$ cat config.mk
export PLATFORM = ihp-sg13g2
export DESIGN_NAME = cdb_arbiter
export DESIGN_NICKNAME = d
export VERILOG_FILES = /design/src/rtl/cdb_pkg.sv /design/src/rtl/cdb_rr_pick.sv /design/src/rtl/cdb_arbiter.sv
export SDC_FILE = /design/constraint.sdc
export NUM_CORES = 1
export LEC_CHECK = 0
export ABC_AREA = 1
export BUFFER_PORTS_ARGS = -buffer_cell sg13g2_buf_2
export CAP_MARGIN = 20
export CORE_ASPECT_RATIO = 1.2
export CORE_MARGIN = 20
export CORE_UTILIZATION = 50
export CTS_CLUSTER_SIZE = 4
export DETAILED_ROUTE_END_ITERATION = 8
export PLACE_DENSITY = 0.84
export SYNTH_ARGS = -nofsm -noshare
export SYNTH_HDL_FRONTEND = slang
export SYNTH_HIERARCHICAL = 1
export SYNTH_SLANG_ARGS = --single-unit
$ cat constraint.sdc
create_clock -name clk -period 6 [get_ports clk]
set_clock_uncertainty 0.2 [all_clocks]
set_input_delay 0.6 -clock clk [delete_from_list [all_inputs] [get_ports clk]]
set_output_delay 0.6 -clock clk [all_outputs]
set_load 0.01 [all_outputs]
$ cat src/rtl/cdb_pkg.sv
// rtl/cdb_pkg.sv - CDB arbiter shared widths, result record type and helpers
package cdb_pkg;

   localparam int TAG_W  = 6;
   localparam int DATA_W = 32;
   localparam int CDB_W  = TAG_W + DATA_W;

   typedef struct packed {
      logic [TAG_W-1:0]  tag;
      logic [DATA_W-1:0] data;
   } cdb_t;

   // Tag 0 is the ROB sink slot, so an all-zero bus is harmless downstream.
   localparam cdb_t CDB_IDLE = '0;

   function automatic logic [TAG_W-1:0] tag_of(input logic [CDB_W-1:0] word);
      cdb_t r;
      r = cdb_t'(word);
      return r.tag;
   endfunction

endpackage

$ cat src/rtl/cdb_rr_pick.sv
// rtl/cdb_rr_pick.sv - combinational round-robin picker: first set mask bit at or after start
module cdb_rr_pick #(
   parameter int N     = 6,
   parameter int PTR_W = 3
) (
   input  logic [N-1:0]     mask,
   input  logic [PTR_W-1:0] start,
   output logic [N-1:0]     pick,
   output logic [PTR_W-1:0] idx,
   output logic             found
);

   always_comb begin
      int j;
      pick  = '0;
      idx   = '0;
      found = 1'b0;
      j     = 0;
      for (int k = 0; k < N; k++) begin
         j = int'(start) + k;
         if (j >= N) j = j - N;
         if (!found && mask[j]) begin
            found   = 1'b1;
            pick[j] = 1'b1;
            idx     = PTR_W'(j);
         end
      end
   end

endmodule

$ cat src/rtl/cdb_arbiter.sv
// rtl/cdb_arbiter.sv - round-robin arbiter granting up to NUM_CDB results per cycle onto the CDBs
// Optional per-requester stall counters enabled by defining CDB_ARB_PERF_EN.
module cdb_arbiter
   import cdb_pkg::*;
#(
   parameter int NUM_REQ = 6,
   parameter int NUM_CDB = 3
) (
   input  logic                             clk,
   input  logic                             reset_n,
   input  logic                             kill,
   input  logic [NUM_REQ-1:0]               req_valid,
   input  logic [NUM_REQ-1:0][CDB_W-1:0]    req_data,
   output logic [NUM_REQ-1:0]               req_ready,
   output logic [NUM_CDB-1:0][CDB_W-1:0]    cdb_out,
   output logic [NUM_CDB-1:0]               cdb_valid
`ifdef CDB_ARB_PERF_EN
   ,
   output logic [NUM_REQ-1:0][15:0]         perf_stall_cnt
`endif
);

   localparam int PTR_W = $clog2(NUM_REQ);

   logic [PTR_W-1:0]   rr_ptr;
   logic [PTR_W-1:0]   next_ptr;
   logic [PTR_W-1:0]   last_idx;
   logic [NUM_REQ-1:0] grant;
   logic               any_grant;

   logic [NUM_REQ-1:0] stage_mask [NUM_CDB+1];
   logic [NUM_REQ-1:0] stage_pick [NUM_CDB];
   logic [PTR_W-1:0]   stage_idx  [NUM_CDB];
   logic               stage_found[NUM_CDB];

   assign stage_mask[0] = req_valid;

   // Every stage scans from rr_ptr; earlier picks are masked off, so stage k
   // lands on the k-th valid requester in round-robin order.
   for (genvar k = 0; k < NUM_CDB; k++) begin : g_stage
      cdb_rr_pick #(
         .N     (NUM_REQ),
         .PTR_W (PTR_W)
      ) u_pick (
         .mask  (stage_mask[k]),
         .start (rr_ptr),
         .pick  (stage_pick[k]),
         .idx   (stage_idx[k]),
         .found (stage_found[k])
      );
      assign stage_mask[k+1] = stage_mask[k] & ~stage_pick[k];
   end

   always_comb begin
      grant     = '0;
      last_idx  = rr_ptr;
      any_grant = 1'b0;
      for (int k = 0; k < NUM_CDB; k++) begin
         grant = grant | stage_pick[k];
         if (stage_found[k]) begin
            last_idx  = stage_idx[k];
            any_grant = 1'b1;
         end
      end
      next_ptr = (last_idx == PTR_W'(NUM_REQ - 1)) ? '0 : last_idx + PTR_W'(1);
   end

   assign req_ready = (reset_n && !kill) ? grant : '0;

   always_ff @(posedge clk or negedge reset_n) begin
      if (!reset_n) begin
         rr_ptr    <= '0;
         cdb_out   <= '0;
         cdb_valid <= '0;
      end else begin
         if (!kill && any_grant) rr_ptr <= next_ptr;
         for (int k = 0; k < NUM_CDB; k++) begin
            if (stage_found[k] && !kill) begin
               cdb_out[k]   <= req_data[stage_idx[k]];
               cdb_valid[k] <= 1'b1;
            end else begin
               cdb_out[k]   <= CDB_IDLE;
               cdb_valid[k] <= 1'b0;
            end
         end
      end
   end

`ifdef CDB_ARB_PERF_EN
   always_ff @(posedge clk or negedge reset_n) begin
      if (!reset_n) begin
         perf_stall_cnt <= '0;
      end else begin
         for (int i = 0; i < NUM_REQ; i++) begin
            if (req_valid[i] && !req_ready[i] && perf_stall_cnt[i] != 16'hFFFF)
               perf_stall_cnt[i] <= perf_stall_cnt[i] + 16'd1;
         end
      end
   end
`endif

   // Two results carrying the same ROB tag in one cycle means a producer bug upstream.
   always_ff @(posedge clk) begin
      if (reset_n && !kill) begin
         for (int a = 0; a < NUM_REQ; a++) begin
            for (int b = a + 1; b < NUM_REQ; b++) begin
               if (grant[a] && grant[b])
                  assert (tag_of(req_data[a]) != tag_of(req_data[b]));
            end
         end
      end
   end

endmodule

; After elaboration in Yosys (flattened, before gate mapping)
; Cells that the tools add are included.
[word_totals]
register_bits = 120
input_bits = 237
[op_classes]
add_sub_neg = 12
n_lt_le_gt_ge = 21
n_eq_ne = 1
mux = 146
n_bitwise = 21
n_reduce_logical = 42
[ops]
columns = cell, n
row1 = 38-bit binary-select mux with 3-bit select, 3
row2 = 38-bit two-way mux, 6
row3 = "32-bit by 1-bit greater-or-equal comparator with 1-bit output, second input constant", 6
row4 = "32-bit by 5-bit < comparator with 1-bit output, second input constant", 6
row5 = 32-bit two-way mux, 6
row6 = "32-bit by 4-bit greater-or-equal comparator with 1-bit output, second input constant", 5
row7 = "32-bit by 4-bit subtractor with 32-bit output, second input constant", 5
row8 = 6-bit two-way mux, 19
row9 = 6-bit bitwise OR, 17
row10 = 1-bit two-way mux, 66
row11 = 3-bit two-way mux, 22
row12 = 1-bit binary-select mux with 3-bit select, 18
row13 = 1-bit logical AND, 26
row14 = 1-bit demux with 3-bit select, 6
row15 = 1-bit logical NOT, 16
row16 = 6-bit bitwise AND, 2
row17 = "3-bit by 4-bit < comparator with 1-bit output, second input constant", 3
row18 = 6-bit inverter, 2
row19 = "3-bit by 2-bit adder with 4-bit output, second input constant", 2
row20 = "3-bit by 3-bit adder with 4-bit output, second input constant", 2
row21 = "3-bit by 1-bit adder with 4-bit output, second input constant", 1
row22 = "3-bit by 3-bit subtractor with 4-bit output, second input constant", 1
row23 = "3-bit by 1-bit adder with 3-bit output, second input constant", 1
row24 = "3-bit == test, second input constant", 1
row25 = "3-bit greater-or-equal comparator, second input constant", 1

; Longest topological paths before layout
[logic_depth]
ltp_word = 66
ltp_mapped = 53
mapped_depth_nobuf = 51

; By module
; Netlist, hierarchy kept.
[by_module_without_submodules]
columns = module, instances, cells_each, area_each_um2, seq_area_each_um2
row1 = cdb_arbiter, 1, 1644, 20357.6, 5878.7
row2 = cdb_rr_pick (g_stage[1].u_pick), 1, 182, 1515.0, 0.0
row3 = cdb_rr_pick (g_stage[2].u_pick), 1, 183, 1475.1, 0.0
row4 = cdb_rr_pick (g_stage[0].u_pick), 1, 184, 1464.2, 0.0

; Worst setup path after synthesis
; Ideal clock, no wire load.
[synth_timing]
kind = in2out
start = in req_valid[3]
end = out req_ready[4]
t_arrival_ns = 3.512
slack_ns = 1.688
cell_stages = 37
path_buffers = 1
path_cell_list = nand2_1 > inv_1 > a21oi_1 > nor2_1 > nor2_2 > inv_2 > nor3_2 > nand3_1 > nor2_2 > nand2_1 > nand2_1 > nor2_1 > inv_1 > o21ai_1 > nand2_1 > nand2_2 > nor2b_2 > inv_2 > nor3_2 > buf_8 > nand4_1 > nor2_1 > nand2b_1 > nor3_1 > inv_1 > nand2_1 > o21ai_1 > nand3_1 > nand2_1 > nand3_1 > nor2b_1 > nand3_1 > inv_2 > nand2_1 > nand2_1 > nor3_1 > nor2_1
[synth_lines]
columns = element, line
row1 = from (decl), cdb_arbiter.sv:12  ; input logic [NUM_REQ-1:0] req_valid,
row2 = to (decl), cdb_arbiter.sv:14  ; output logic [NUM_REQ-1:0] req_ready,

==> results.ini <==
[yosys]
synth_cells=2193
ys.flop_type=sg13g2_dfrbpq_1
synth_seq_area_share_pct=23.69
yosys_warnings=6
postSynthNetCount=2430
synth_area_um2=24810
synthDistinctLibCells=30
flops_latches_synth=120
post_synth.cell_area_avg_um2=11.31

[sta]
timing_worst_slew_pin_value_ns=0.5530
finalWorstPathRequiredPeriod_ns=5.583
fin_hold_ws_ns=0.1808
maxClockFrequency_ghz=0.1791
period_share_pct=93.06
drv_fanout=1
relSlewSlack_pct=77.95
finalWorstSetupSlack_ns=0.4166
slew_limit_fails=0
hold_viol_final=0
report.final.setup_viol=0

[cts]
cts_root_buf=sg13g2_buf_8
cts_sinks=120
tritoncts=done
cts_max_path_buffers=3
cts-hold-fix-buffers=0
cts-htree-levels=5
cts_made_buffers=49
clkTransAtPathRegs_ns=0.02
clk_latency_ns=0.37

[detailed_routing]
detailroute.via_count=17320
routed_wire_length_per_instance_um=28.81
vias_per_cell=6.426
detail-route-antenna-nets=0
drc_errors=0
length_of_the_first_detailed_routing_pass_in_iterations=5
drtIter0Drc=1500
wirelength_um=77630

[die]
die_height_um=284.0
die_width_um=243.4
starting_density_of_the_core_pct=51.32
floorplan.core_area_um2=48350
num_rows=63
taps=0
die_area_um2=69120
io_pins=360

[placed_design]
place_area_um2=26660
buffer_ports.inserted=359
post-dp-hpwl_um=63490
place_congestion=0.6644
post-place-ws_ns=0.3778

[worst_hold_path]
worst_hold_path.endpoint=cdb_valid[2]
min-delay-start=kill
hold_depth=2
hold_path_class=in2reg

[job]
max_cap_violations=0

[setup_path]
critPathArrivalTime_ns=5.63
startpoint_type=flop
buffering_stage_count_on_the_worst_path_with_inverters_included=10
critPathCaptureType=flop
cpLargestDelayFamily=simple AND/OR/NAND/NOR gates
critPathMaxStageDelay_ns=0.30
crit_path_start=rr_ptr[0]
worstSetupPathType=reg2reg
regToRegSetupSlack_ns=0.42
r2r_start=rr_ptr[0]
crit_path_frequent_cell=sg13g2_nand2_1
critical_path_required_ns=6.05
worst_r2r_endpoint=cdb_out[106]
critical_path.max_fanout=8
worst_r2r_path_depth=45
crit_slowest_cell=sg13g2_nand3_1

[final_layout]
register_area_um2=5880
multi_input_gate_area_um2=14400
final_core_utilization_pct=58.58
fin_area_um2=28330
flow.area_growth_from_synthesis_pct=14.16
finish.net_count=2926
post_route_cells_drive_above_1_share_pct=22.00
layout_common_cells=sg13g2_nand2_1 (654), sg13g2_buf_2 (366), sg13g2_a21oi_1 (275), sg13g2_o21ai_1 (258), sg13g2_inv_1 (229)
antennaDiodeCount=0
n_fill_cell=2785
layout.cells.most_common=sg13g2_nand2_1

[global_routing]
grt_pass1_wl_um=113900
overflow=0
initial_antenna_violation_count=0
grt_max_degree=17
number_of_global_route_vias_before_repair=15810
track_usage_pct=14.36

[outcome]
violations_in_the_final_reports=max-fanout violations
status=complete, but fails checks

[worst reg2reg max path: cells and delay by family, from the launching register on]
kind	cells	stage delay (ns)
AOI/OAI and AO/OA	5	0.55
buffers and inverters	10	1.32
DFF	1	0.25
and+or+nand+nor	30	3.13
[state kept, by name, summed over array words and instances, names as in the netlist]
register and flops:
cdb_valid 3, rr_ptr 3, cdb_out 114
[cell families (layout without fill, tap and decap cells)]
kind of cell	Yosys count	count (layout)	share of synthesized area (%)
compound gates	620	620	24.58
xor+xnor	1	1	0.05850
buf+inv	399	901	18.29
flops	120	120	23.69
simple gates	1053	1053	33.38
[layout make-up]
| class | count | area share (%) |
|---|---|---|
| Inverter | 250 | 5.355 |
| Timing Repair Buffer | 594 | 17.59 |
| Clock buffer | 49 | 5.310 |
| Multi-Input combinational cell | 1674 | 50.83 |
| Clock inverter | 8 | 0.1537 |
| Sequential cell | 120 | 20.76 |
[worst max path at each step]
| stage | endpoint | cells after the start | slack [ns] |
|---|---|---|---|
| finish | cdb_out[106] | 45 | 0.42 |
| global route | req_ready[4] | 41 | -0.03 |
| CTS | req_ready[4] | 38 | 0.36 |
| detailed placement | cdb_out[106] | 43 | 0.38 |
| global placement | cdb_out[106] | 43 | 0.69 |
| floorplan | req_ready[4] | 37 | 1.69 |
[metrics by stage]
step / std cells / TNS (ns)
after floorplan: 2193 / 0
after global placement: 2624 / 0
after detailed placement: 2624 / 0
after CTS: 2681 / 0
after global routing: 2695 / -0.03137
final: 2695 / 0
[synth_stat cells (3+ instances only)]
cell type | n | share of area (%)
sg13g2_nor2_1 | 127 | 3.7
sg13g2_nand4_1 | 4 | 0.18
sg13g2_nor2b_1 | 7 | 0.26
sg13g2_buf_1 | 8 | 0.23
sg13g2_inv_8 | 6 | 0.44
sg13g2_a21oi_2 | 86 | 5.0
sg13g2_inv_2 | 19 | 0.56
sg13g2_nand2b_1 | 12 | 0.44
sg13g2_nor3_1 | 22 | 0.80
sg13g2_buf_4 | 40 | 2.3
sg13g2_buf_2 | 30 | 1.1
sg13g2_buf_16 | 20 | 3.7
sg13g2_nand3_1 | 165 | 6.0
sg13g2_buf_8 | 51 | 4.8
sg13g2_nor2b_2 | 4 | 0.20
sg13g2_nand2_1 | 654 | 19
sg13g2_inv_1 | 221 | 4.8
sg13g2_nor3_2 | 3 | 0.20
sg13g2_a21oi_1 | 275 | 10
sg13g2_inv_4 | 3 | 0.13
sg13g2_dfrbpq_1 | 120 | 24
sg13g2_o21ai_1 | 258 | 9.4
sg13g2_nand2_2 | 31 | 1.4
sg13g2_nor2_2 | 21 | 0.92
[metal layers]
metal	vias up	part of all wire, %	global-route usage [%]	routed length, um
Metal1	8149	-	-	-
Metal2	7921	45	35.01	35220
Metal3	1231	44	22.27	34010
Metal4	16	11	1.455	8163
Metal5	-	0.31	0.09611	240
[repair_timing]
action | in CTS | in global routing
setup buffers | 0 | 14
gates resized for setup | 0 | 3
endpoints found under the setup margin | 0 | 43
Power is not shown: default switching activity piles up to over one toggle a cycle in this logic, so the estimate is an artifact.
